==> src/rtl/pipeline_ctrl_pkg.sv <==
// Shared constants for the pipeline hazard/sequencing controller:
// stage p_ctrl encodings and the controller FSM state type.
package pipeline_ctrl_pkg;

    // p_ctrl: bit0 = hold (dominates), bit1 = load bubble
    localparam logic [1:0] P_RUN   = 2'b00;
    localparam logic [1:0] P_STALL = 2'b01;
    localparam logic [1:0] P_FLUSH = 2'b10;

    typedef enum logic {
        PC_RUN     = 1'b0,
        PC_MC_BUSY = 1'b1
    } pc_state_t;

endpackage

==> src/rtl/pipeline_ctrl_load_use_detect.sv <==
// Load-use hazard detection: the ID instruction reads a register that the
// load currently in EX has not yet produced. x0 never creates a hazard.
module pipeline_ctrl_load_use_detect
    import pipeline_ctrl_pkg::*;
(
    input  logic [4:0] id_rs1,
    input  logic [4:0] id_rs2,
    input  logic       id_uses_rs1,
    input  logic       id_uses_rs2,
    input  logic [4:0] ex_rd,
    input  logic       ex_mem_read,
    output logic       hazard
);

    assign hazard = ex_mem_read && (ex_rd != 5'd0) &&
                    ((id_uses_rs1 && (id_rs1 == ex_rd)) ||
                     (id_uses_rs2 && (id_rs2 == ex_rd)));

endmodule

==> src/rtl/pipeline_ctrl.sv <==
// Central hazard/sequencing controller for the 5-stage pipeline.
// Produces the per-stage p_ctrl and PC hold, tracks multi-cycle EX ops and
// keeps stall/redirect performance counters.
//
// state      | meaning
// -----------+------------------------------------------------------------
// PC_RUN     | normal issue; resolves MC start, redirect and load-use
// PC_MC_BUSY | multi-cycle op occupies EX; cnt counts remaining stalls,
//            | cnt==0 is the release cycle
module pipeline_ctrl
    import pipeline_ctrl_pkg::*;
#(
    parameter int MC_LATENCY = 4,
    parameter int CNT_W      = 32
) (
    input  logic             clock,
    input  logic             reset,
    input  logic [4:0]       id_rs1,
    input  logic [4:0]       id_rs2,
    input  logic             id_uses_rs1,
    input  logic             id_uses_rs2,
    input  logic [4:0]       ex_rd,
    input  logic             ex_mem_read,
    input  logic             ex_redirect,
    input  logic             ex_mc_start,
    input  logic             mem_req,
    input  logic             mem_ready,
    output logic             pc_stall,
    output logic [1:0]       if_id_ctrl,
    output logic [1:0]       id_ex_ctrl,
    output logic [1:0]       ex_mem_ctrl,
    output logic [1:0]       mem_wb_ctrl,
    output logic             mc_busy,
    output logic [CNT_W-1:0] stall_count,
    output logic [CNT_W-1:0] flush_count
);

    // cnt only ever holds MC_LATENCY-2 down to 0
    localparam int CW = (MC_LATENCY > 2) ? $clog2(MC_LATENCY - 1) : 1;
    localparam logic [CW-1:0] MC_LOAD = CW'(MC_LATENCY - 2);

    pc_state_t   state, state_nx;
    logic [CW-1:0] cnt, cnt_nx;
    logic        mem_wait;
    logic        load_use;
    logic        flush_hit;

    assign mem_wait = mem_req && !mem_ready;
    assign mc_busy  = (state == PC_MC_BUSY);

    pipeline_ctrl_load_use_detect u_load_use (
        .id_rs1      (id_rs1),
        .id_rs2      (id_rs2),
        .id_uses_rs1 (id_uses_rs1),
        .id_uses_rs2 (id_uses_rs2),
        .ex_rd       (ex_rd),
        .ex_mem_read (ex_mem_read),
        .hazard      (load_use)
    );

    // State and occupancy counter register
    always_ff @(posedge clock or posedge reset) begin
        if (reset) begin
            state <= PC_RUN;
            cnt   <= '0;
        end else begin
            state <= state_nx;
            cnt   <= cnt_nx;
        end
    end

    // Priority mux: reset, then memory wait, then FSM-specific hazards
    always_comb begin
        state_nx    = state;
        cnt_nx      = cnt;
        flush_hit   = 1'b0;
        pc_stall    = 1'b0;
        if_id_ctrl  = P_RUN;
        id_ex_ctrl  = P_RUN;
        ex_mem_ctrl = P_RUN;
        mem_wb_ctrl = P_RUN;
        if (reset) begin
            pc_stall    = 1'b1;
            if_id_ctrl  = P_FLUSH;
            id_ex_ctrl  = P_FLUSH;
            ex_mem_ctrl = P_FLUSH;
            mem_wb_ctrl = P_FLUSH;
        end else if (mem_wait) begin
            pc_stall    = 1'b1;
            if_id_ctrl  = P_STALL;
            id_ex_ctrl  = P_STALL;
            ex_mem_ctrl = P_STALL;
            mem_wb_ctrl = P_FLUSH;
        end else begin
            case (state)
                PC_RUN: begin
                    if (ex_mc_start) begin
                        pc_stall    = 1'b1;
                        if_id_ctrl  = P_STALL;
                        id_ex_ctrl  = P_STALL;
                        ex_mem_ctrl = P_FLUSH;
                        cnt_nx      = MC_LOAD;
                        state_nx    = PC_MC_BUSY;
                    end else if (ex_redirect) begin
                        if_id_ctrl  = P_FLUSH;
                        id_ex_ctrl  = P_FLUSH;
                        flush_hit   = 1'b1;
                    end else if (load_use) begin
                        pc_stall    = 1'b1;
                        if_id_ctrl  = P_STALL;
                        id_ex_ctrl  = P_FLUSH;
                    end
                end
                PC_MC_BUSY: begin
                    if (cnt != '0) begin
                        pc_stall    = 1'b1;
                        if_id_ctrl  = P_STALL;
                        id_ex_ctrl  = P_STALL;
                        ex_mem_ctrl = P_FLUSH;
                        cnt_nx      = cnt - CW'(1);
                    end else begin
                        state_nx    = PC_RUN;
                    end
                end
                default: state_nx = PC_RUN;
            endcase
        end
    end

    // Performance counters; wrap naturally at 2^CNT_W
    always_ff @(posedge clock or posedge reset) begin
        if (reset) begin
            stall_count <= '0;
            flush_count <= '0;
        end else begin
            if (pc_stall) stall_count <= stall_count + CNT_W'(1);
            if (flush_hit) flush_count <= flush_count + CNT_W'(1);
        end
    end

    // A multi-cycle op and a taken redirect cannot share EX
    mc_redirect_excl: assert property (@(posedge clock) disable iff (reset)
        !(ex_mc_start && ex_redirect));

endmodule

==> config.mk <==
export PLATFORM = ihp-sg13g2
export DESIGN_NAME = pipeline_ctrl
export DESIGN_NICKNAME = d
export VERILOG_FILES = /design/src/rtl/pipeline_ctrl_pkg.sv /design/src/rtl/pipeline_ctrl_load_use_detect.sv /design/src/rtl/pipeline_ctrl.sv
export SDC_FILE = /design/constraint.sdc
export NUM_CORES = 1
export LEC_CHECK = 0
export BUFFER_PORTS_ARGS = -buffer_cell sg13g2_buf_1
export CORE_MARGIN = 24
export CORE_UTILIZATION = 55
export CTS_BUF_LIST = sg13g2_buf_4 sg13g2_buf_8
export DETAILED_ROUTE_END_ITERATION = 10
export GPL_ROUTABILITY_DRIVEN = 0
export PLACE_DENSITY = 0.9
export SLEW_MARGIN = 20
export SYNTH_ARGS = -nofsm -noshare
export SYNTH_HDL_FRONTEND = slang
export SYNTH_HIERARCHICAL = 1
export SYNTH_SLANG_ARGS = --single-unit
==> constraint.sdc <==
create_clock -name clock -period 3.3 [get_ports clock]
set_input_delay 0.66 -clock clock [delete_from_list [all_inputs] [get_ports clock]]
set_output_delay 0.66 -clock clock [all_outputs]
set_load 0.01 [all_outputs]
==> impl_metrics.py, run 1 <==
metrics = {
    "worst_setup_path": {
        "worstReg2RegStart": "mc_busy",
        "timing_worst_setup_path_type": "in -> out",
        "r2r-end": "flush_count[18]",
        "reg2reg_slack_ns": 1.64,
        "critPathArrivalTime_ns": 1.77,
        "endpoint_kind": "output pin",
        "setup.worst_path.start_class": "primary input",
        "crit_fanout": 3,
        "critical-path-max-stage-delay_ns": 0.16,
        "reg2reg_depth": 7,
        "worstPathRequired_ns": 2.64,
        "slowest_stage": "a22oi_1",
        "cp_cell_sequence": "buf_1 -> xor2_1 -> nor4_2 -> nand3_1 -> a21oi_1 -> nand2b_1 -> a22oi_1 -> inv_1 -> a21oi_1 -> buf_1",
    },
    "timing": {
        "rsz0062_at_grt": "no",
        "fin_crit_sh_pct": 73.6,
        "holdWs_ns": 0.283,
        "layout_setup_ws_ns": 0.871,
        "worstMarginPinSlew_ns": 0.369,
        "max_freq_mhz": 412,
        "finalSetupTns_ns": 0,
        "skew_ns": 0.00409,
        "setup_viol": 0,
        "relSlewSlack_pct": 85.3,
        "period_needed_ns": 2.43,
        "drv_fanout": 1,
        "hold_viol_final": 0,
        "slew_viol_final": 0,
    },
    "synth": {
        "synth_top_cell_area_share_pct": 55.7,
        "synthDistinctLibCells": 28,
        "netlist_area_um2": 5900,
        "ys.flop_type": "dfrbpq_1",
        "avgSynthCellArea_um2": 18.9,
        "synthCells": 312,
        "ys_ff_latch": 67,
        "ys_seq_area_share_pct": 55.7,
        "synthTopCellsByArea": "dfrbpq_1 (56%), xnor2_1 (11%), xor2_1 (7.4%)",
        "syn_nets": 336,
        "synth.most_common_cell": "dfrbpq_1",
        "synthTopCellsByCount": "dfrbpq_1 (67), xnor2_1 (44), xor2_1 (30), nand3_1 (22), nand2_1 (21)",
        "yosysWarnings": 4,
        "synth_top_area_cell": "dfrbpq_1",
    },
    "clock_tree": {
        "post-cts-setup-buffer-count": 0,
        "tritoncts": "done",
        "clk_latency_ns": 0.33,
        "numCtsBuffers": 17,
        "cts_resized": 0,
        "clk_path_buf_depth": 2,
        "ctsHoldBuffers": 0,
        "cts_max_level": 4,
        "clkSinkCount": 67,
        "clkSlewWorstSetupHoldPaths_ns": 0.03,
        "cts_root_buf": "buf_4",
    },
    "die": {
        "start_util_pct": 58.1,
        "core-area_um2": 10100,
        "die_h_um": 152,
        "dieWidth_um": 152,
        "dieArea_um2": 23000,
        "tapCellCount": 0,
        "io_pins": 98,
        "row_count": 26,
    },
    "grt": {
        "grt_use_total_pct": 7.07,
        "grt_start_max_net_pins": 17,
        "grt_pass1_wl_mm": 18.3,
        "overflow": 0,
        "antenna_found_initial": 0,
        "grt_pass1_vias": 2634,
    },
    "hold_path": {
        "hold_start": "stall_count[31]",
        "hold_class": "reg -> reg",
        "whs_endpoint": "stall_count[31]",
        "holdPathStages": 1,
    },
    "route": {
        "drc": 0,
        "wl_metal4_um": 202,
        "drtIter0Drc": 240,
        "routed_via_density": 5.74,
        "antenna_left": 0,
        "routedWlPerCell_um": 26.0,
        "via_count": 2562,
        "wl_metal2_mm": 6.38,
        "routed_wirelength_mm": 11.6,
        "drtPass1Iterations": 4,
        "wl_metal3_mm": 5.04,
        "routed.top_layer": "Metal4",
    },
    "run_status": {
        "failed_checks": "fanout limit",
        "status": "complete, but fails checks",
    },
    "placed_design": {
        "port_buffers": 96,
        "post-place-ws_ns": 0.837,
        "hpwl_mm": 9.39,
        "placed_cells": 416,
    },
    "power_and_ir_drop": {
        "ir_worst_vdd_mv": 4.02,
        "powerDensity_nw_per_um2": 302,
        "finalPower_mw": 2.14,
        "leakage_nw": 228,
    },
    "finish": {
        "fin_nets": 459,
        "drive_gt1_share_pct": 5.61,
        "instances_no_fill": 446,
        "syn2layout_area_growth_pct": 20.5,
        "diodes": 0,
        "fill_cells": 475,
    },
    "run": {
        "drv_cap": 0,
    },
}
-- registers in the layout, summed over array words and instances, names as in the netlist --
register and flops:
cnt 2, stall_count 32, mc_busy 1, flush_count 32
-- routing by layer --
layer,vias to the layer above,track usage (%)
Metal5,-,0
Metal4,0,0.135
Metal3,43,10.9
Metal2,1161,18.0
Metal1,1358,-
-- critical path, delay by kind of cell --
family                    cells  cell delay, ns
buffers and inverters         3            0.29
AOI/OAI and AO/OA             3            0.36
and+or+nand+nor               3            0.34
xor gates and xnor gates      1            0.12
-- cell families (layout without fill, tap and decap cells) --
| family | count (synthesis) | count (layout) | synth area share (%) |
|---|---|---|---|
| and+or+nand+nor | 123 | 123 | 20.0 |
| xor gates and xnor gates | 74 | 74 | 18.2 |
| DFF | 67 | 67 | 55.7 |
| buffers and inverters | 30 | 164 | 3.26 |
| AOI/OAI and AO/OA | 17 | 17 | 2.71 |
| other | 1 | 1 | 0.123 |
-- area by class of cell --
type	instances	area, µm²	share of cell area [%]
Inverter	20	111	1.56
Clock buffer	17	392	5.52
Timing Repair Buffer	114	827	11.6
Sequential cell	67	3280	46.2
Multi-Input combinational cell	214	2410	34.0
Tie cell	1	7.26	0.102
Clock inverter	13	70.8	0.996
-- report_power, final --
group | switching (mW) | total, mW | internal (mW)
sequential | 0.0609 | 1.27 | 1.21
combinational | 0.162 | 0.266 | 0.103
clock | 0.230 | 0.607 | 0.377
total | 0.453 | 2.14 | 1.69
-- per-stage QoR --
step	util, %	instance area [µm²]
detailed placement	65.5	6640
global placement	65.5	6640
floorplan	-	5900
finish	70.1	7110
CTS	70.1	7110
global route	70.1	7110
-- worst max-delay path by stage --
stage | from | end | slack, ns | cells past startpoint
floorplan | reset | if_id_ctrl[1] | 0.72 | 2
global route | ex_rd[1] | if_id_ctrl[0] | 0.74 | 10
global placement | ex_rd[3] | stall_count[20] | 0.94 | 12
finish | ex_rd[1] | if_id_ctrl[0] | 0.87 | 10
detailed placement | ex_rd[1] | stall_count[20] | 0.84 | 12
CTS | ex_rd[1] | if_id_ctrl[0] | 0.87 | 10
-- layout by cell type (no fill, tap or decap), types with 11 or more instances in the layout --
master	instances
nand4_1	17
buf_1	114
xnor2_1	44
inv_1	32
xor2_1	30
nand2_1	21
nor3_1	15
buf_8	16
nor2_1	16
nand3_1	22
o21ai_1	11
dfrbpq_1	67
No activity file was read; power rests on OpenSTA's default activity.
==> run 2, diff against run 1 <==
ABC_AREA = 1   (was default)
CORE_UTILIZATION = 54   (was 55)
PLACE_DENSITY = 0.89   (was 0.9)
clock period = 2.5 ns   (was 3.3 ns; I/O delays follow)
==> run 2 against run 1 <==
Against the previous run: the run still ends with fanout limit unresolved; largest power group unchanged; worst hold slack worse by 0.0040 ns; combinational power grew 20%; clock skew fell by 0.0011 ns.
==> impl_metrics.py, run 2 <==
metrics = {
    "run_status": {
        "status": "complete, but fails checks",
        "failed_checks": "fanout limit",
    },
    "grt": {
        "grt_pass1_wl_mm": 17.7,
        "grt_pass1_vias": 2721,
        "overflow": 0,
        "grt_start_max_net_pins": 17,
        "antenna_found_initial": 0,
        "grt_use_total_pct": 6.78,
    },
    "clock_tree": {
        "cts_resized": 0,
        "post-cts-setup-buffer-count": 0,
        "clk_latency_ns": 0.33,
        "clkSlewWorstSetupHoldPaths_ns": 0.03,
        "cts_max_level": 4,
        "cts_root_buf": "buf_4",
        "clk_path_buf_depth": 2,
        "clkSinkCount": 67,
        "numCtsBuffers": 17,
        "tritoncts": "done",
        "ctsHoldBuffers": 0,
    },
    "synth": {
        "synthTopCellsByArea": "dfrbpq_1 (56%), xnor2_1 (10%), inv_1 (4.7%)",
        "synth.most_common_cell": "dfrbpq_1",
        "synthDistinctLibCells": 26,
        "netlist_area_um2": 5860,
        "synthCells": 340,
        "synthTopCellsByCount": "dfrbpq_1 (67), inv_1 (51), xnor2_1 (42), nand2_1 (36), nor2_1 (27)",
        "ys_seq_area_share_pct": 56.0,
        "avgSynthCellArea_um2": 17.2,
        "syn_nets": 364,
        "ys_ff_latch": 67,
        "synth_top_cell_area_share_pct": 56.0,
        "ys.flop_type": "dfrbpq_1",
        "yosysWarnings": 4,
        "synth_top_area_cell": "dfrbpq_1",
    },
    "power_and_ir_drop": {
        "leakage_nw": 235,
        "finalPower_mw": 2.79,
        "ir_worst_vdd_mv": 3.82,
        "powerDensity_nw_per_um2": 392,
    },
    "finish": {
        "fill_cells": 486,
        "drive_gt1_share_pct": 6.69,
        "top_regs": "flush_count x32, stall_count x32, cnt x2",
        "mostFrequentLayoutCells": "buf_1 (111), dfrbpq_1 (67), inv_1 (63)",
        "instances_no_fill": 478,
        "fin_nets": 491,
        "diodes": 0,
        "design_area_um2": 7110,
        "final_common_cell": "buf_1",
        "syn2layout_area_growth_pct": 21.3,
    },
    "worst_setup_path": {
        "worstReg2RegStart": "flush_count[0]",
        "setup.worst_path.start_class": "primary input",
        "timing_worst_setup_path_type": "in -> reg",
        "cp-startpoint": "ex_rd[3]",
        "critPathArrivalTime_ns": 2.42,
        "endpoint_kind": "register",
        "crit_fanout": 4,
        "reg2reg_slack_ns": 0.38,
        "worstPathRequired_ns": 2.71,
        "reg2reg_depth": 13,
    },
    "route": {
        "via_count": 2493,
        "routed_via_density": 5.22,
        "drc": 0,
        "drtIter0Drc": 111,
        "drtPass1Iterations": 4,
        "routedWlPerCell_um": 22.9,
        "routed_wirelength_mm": 11.0,
        "antenna_left": 0,
    },
    "placed_design": {
        "hpwl_mm": 9.13,
        "placed_cells": 448,
        "placed_cell_area_um2": 6650,
        "port_buffers": 96,
    },
    "timing": {
        "drv_fanout": 1,
        "relSlewSlack_pct": 85.2,
        "slew_viol_final": 0,
        "setup_viol": 0,
        "worstMarginPinSlew_ns": 0.372,
        "max_freq_mhz": 454,
        "skew_ns": 0.00301,
        "hold_viol_final": 0,
        "fin_crit_sh_pct": 88.0,
        "period_needed_ns": 2.20,
        "rsz0062_at_grt": "no",
    },
    "die": {
        "core-area_um2": 10200,
        "io_pins": 98,
        "dieWidth_um": 152,
        "dieArea_um2": 23200,
        "die_h_um": 152,
        "tapCellCount": 0,
        "start_util_pct": 57.2,
        "row_count": 26,
    },
    "hold_path": {
        "hold_class": "reg -> reg",
        "hold_start": "stall_count[31]",
        "holdPathStages": 1,
    },
    "run": {
        "drv_cap": 0,
    },
}
==> run 2: changes by cell type in the layout (fill, tap and decap cells not counted), moves of 4 or more <==
cell	change
a21oi_1	+9
and4_1	-4
inv_1	+31
nand2_1	+15
nand4_1	-9
nor2_1	+11
nor2b_1	+10
nor3_1	-4
nor3_2	+4
nor4_1	-4
o21ai_1	-5
xor2_1	-15
==> run 2: cells by family (layout without fill, tap and decap cells) <==
logic type,count (synthesis),count (layout),share of synthesized area [%]
buffers and inverters,55,193,5.23
AO/OA/AOI/OAI,21,21,3.37
AND/OR/NAND/NOR,139,139,21.1
flip-flops,67,67,56.0
other,1,1,0.124
XOR/XNOR,57,57,14.1
==> run 2: per-stage QoR <==
stage | setup WS, ns | hold WS [ns] | utilization, % | setup TNS, ns
6_report | 0.299 | 0.279 | 69.4 | 0
5_1_grt | 0.0121 | 0.294 | 69.4 | 0
4_1_cts | 0.298 | 0.284 | 69.4 | 0
3_5_place_dp | -0.0575 | 0.275 | 64.9 | -0.0725
3_3_place_gp | 0.0513 | 0.267 | 64.9 | 0
2_1_floorplan | 0.210 | 0.285 | - | 0
==> run 2: cell type report <==
cell class                 count  area [µm²]  share of cell area (%)
clock buffer                  17         392                    5.51
tie                            1        7.26                   0.102
clock inverter                13        70.8                   0.995
sequential                    67        3280                    46.2
timing repair buffer         111         806                    11.3
multi-input combinational    217        2260                    31.9
inverter                      52         287                    4.03
==> run 2: power breakdown <==
part	switching, mW	internal, mW
clock	0.301	0.497
sequential	0.0764	1.60
combinational	0.184	0.135
total	0.561	2.23
==> run 2: path summary, 6_finish.rpt <==
check,to
setup / recovery,stall_count[31]
hold / removal,stall_count[31]
setup reg to reg,flush_count[24]
hold reg to reg,stall_count[31]
max in group asynchronous,flush_count[12]
min in group asynchronous,flush_count[4]
==> run 2: critical path: stages <==
cell and delay [ns]:
buf_1 0.09, xnor2_1 0.11, nand2_1 0.08, nor2b_2 0.05, nand2_1 0.05, a21oi_1 0.10
nor2b_1 0.12, o21ai_1 0.09, nand2_2 0.04, inv_1 0.05, nor3_2 0.11, nand2b_1 0.09
nor2b_1 0.11, nand2_1 0.13, nor2_2 0.11, nand3_1 0.19, nor3_2 0.17, nand3_1 0.12
xnor2_1 0.11
==> run 2: metal layers <==
layer	part of all wire [%]	track usage [%]	vias up	routed length (µm)
Metal3	48	11.3	10	5240
Metal4	0.26	0	0	29
Metal5	0	0	-	0
Metal2	52	16.4	1095	5690
Metal1	-	-	1388	-
==> run 3, diff against run 2 <==
CORE_MARGIN = 22   (was 24)
==> run 3 against run 2 <==
Against the previous run: final area is 0.20% higher; first-iteration DRC count grew 20%; sequential share of layout area down 0.094 points; the flow still finishes with violations (fanout limit); clock skew about the same; sequential cell count unchanged; die area shrank 5.2%; clock power hardly changed; critical path type unchanged; via count increased by 1.2%; worst hold slack worse by 0.0045 ns; critical path depth did not move; routed wire length rose by 1.9%.
==> impl_metrics.py, run 3 (same netlist as run 2, synthesis figures left out) <==
metrics = {
    "run_status": {
        "status": "complete, but fails checks",
        "failed_checks": "fanout limit",
    },
    "placed_design": {
        "hpwl_mm": 9.18,
        "post-place-ws_ns": -0.0923,
        "placed_cells": 449,
        "port_buffers": 96,
    },
    "route": {
        "routed_via_density": 5.27,
        "drtIter0Drc": 133,
        "wl_metal2_mm": 5.86,
        "drc": 0,
        "wl_metal3_mm": 5.14,
        "via_count": 2522,
        "wl_metal4_um": 162,
        "antenna_left": 0,
        "routed_wirelength_mm": 11.2,
        "routedWlPerCell_um": 23.3,
        "drtPass1Iterations": 4,
    },
    "finish": {
        "top_regs": "flush_count x32, stall_count x32, cnt x2",
        "final_common_cell": "buf_1",
        "mostFrequentLayoutCells": "buf_1 (112), dfrbpq_1 (67), inv_1 (63)",
        "fin_util_pct": 67.3,
        "multi_input_area_um2": 2270,
        "instances_no_fill": 479,
        "syn2layout_area_growth_pct": 21.5,
        "fin_nets": 492,
        "seqCellArea_um2": 3280,
        "fill_cells": 505,
        "drive_gt1_share_pct": 6.89,
        "diodes": 0,
    },
    "worst_setup_path": {
        "crit_top_cell": "nand2_1",
        "cp_cell_sequence": "buf_1 -> xnor2_1 -> nand2_1 -> nor2b_2 -> nand2_1 -> a21oi_1 -> nor2b_1 -> o21ai_1 -> nand2_2 -> inv_1 -> nor3_2 -> nand2b_1 -> nor2b_1 -> nand2_1 -> nor2_2 -> nand3_1 -> nor3_2 -> nand3_1 -> xnor2_1",
        "worstReg2RegStart": "flush_count[0]",
        "critical-path-max-stage-delay_ns": 0.18,
        "reg2reg_slack_ns": 0.34,
        "slowest_stage": "nor3_2",
        "timing_worst_setup_path_type": "in -> reg",
        "worstPathRequired_ns": 2.71,
        "reg2reg_depth": 12,
        "critPathArrivalTime_ns": 2.49,
        "setup.worst_path.end": "stall_count[31]",
        "endpoint_kind": "register",
        "r2r-end": "flush_count[23]",
        "cp-startpoint": "ex_rd[3]",
        "crit_fanout": 4,
        "setup.worst_path.start_class": "primary input",
    },
    "power_and_ir_drop": {
        "ir_worst_vdd_mv": 3.99,
        "finalPower_mw": 2.79,
        "leakage_nw": 257,
        "powerDensity_nw_per_um2": 392,
    },
    "grt": {
        "grt_start_max_net_pins": 17,
        "grt_pass1_vias": 2665,
        "grt_pass1_wl_mm": 17.4,
        "overflow": 0,
        "antenna_found_initial": 0,
        "grt_use_total_pct": 7.15,
    },
    "clock_tree": {
        "post-cts-setup-buffer-count": 0,
        "ctsHoldBuffers": 0,
        "clkSinkCount": 67,
        "cts_max_level": 4,
        "clk_path_buf_depth": 2,
        "clkSlewWorstSetupHoldPaths_ns": 0.03,
        "clk_latency_ns": 0.33,
        "tritoncts": "done",
        "numCtsBuffers": 17,
        "cts_root_buf": "buf_4",
        "cts_resized": 0,
    },
    "timing": {
        "holdWs_ns": 0.275,
        "fin_crit_sh_pct": 91.3,
        "rsz0062_at_grt": "no",
        "relSlewSlack_pct": 86.6,
        "worstMarginPinSlew_ns": 0.335,
        "setup_viol": 0,
        "layout_setup_ws_ns": 0.218,
        "skew_ns": 0.00279,
        "max_freq_mhz": 438,
        "hold_viol_final": 0,
        "slew_viol_final": 0,
        "drv_fanout": 1,
        "period_needed_ns": 2.28,
    },
    "die": {
        "io_pins": 98,
        "start_util_pct": 55.4,
        "core-area_um2": 10600,
        "tapCellCount": 0,
        "row_count": 27,
        "dieWidth_um": 148,
        "die_h_um": 148,
        "dieArea_um2": 22000,
    },
    "run": {
        "drv_cap": 0,
    },
    "hold_path": {
        "hold_start": "flush_count[31]",
        "holdPathStages": 1,
        "hold_class": "reg -> reg",
    },
}
run 3: changes by cell type in the layout (fill, tap and decap cells not counted):
cell	delta
buf_1	+1
nor3_1	-1
nor3_2	+1
run 3: layout make-up:
cell class,instances,share of cell area (%)
inverters,52,4.02
repair buffers,112,11.4
flip-flops and latches,67,46.1
multi-input cells,217,31.9
clock inverters,13,0.993
tie cells,1,0.102
clock buffers,17,5.50
run 3: layer usage:
| layer | GRT usage (%) | part of all wire (%) | vias up |
|---|---|---|---|
| Metal5 | 0 | 0 | - |
| Metal4 | 0.0852 | 1.5 | 0 |
| Metal3 | 11.8 | 46 | 29 |
| Metal2 | 17.4 | 52 | 1091 |
| Metal1 | - | - | 1402 |
run 3: how the worst min path moves through the flow:
| stage | slack (ns) | endpoint |
|---|---|---|
| after floorplan | 0.29 | flush_count[31] |
| after global placement | 0.27 | flush_count[31] |
| after detailed placement | 0.27 | flush_count[31] |
| after CTS | 0.28 | flush_count[31] |
| after global routing | 0.30 | flush_count[6] |
| final | 0.27 | flush_count[31] |
run 3: metrics by stage:
stage | instance area [µm²] | setup TNS, ns
floorplan | 5860 | 0
global placement | 6650 | 0
detailed placement | 6650 | -0.314
CTS | 7120 | 0
global route | 7120 | 0
finish | 7120 | 0
run 3: worst max-delay path: cells and delay by family:
family          cells  cell delay [ns]
compound gates      2             0.19
xor+xnor            2             0.24
buf+inv             2             0.16
simple gates       13             1.41
run 3: report_power, final:
| group | switching, mW | internal [mW] | total [mW] |
|---|---|---|---|
| Sequential | 0.0752 | 1.60 | 1.67 |
| Clock | 0.304 | 0.497 | 0.801 |
| Combinational | 0.185 | 0.134 | 0.319 |
| Total | 0.564 | 2.23 | 2.79 |
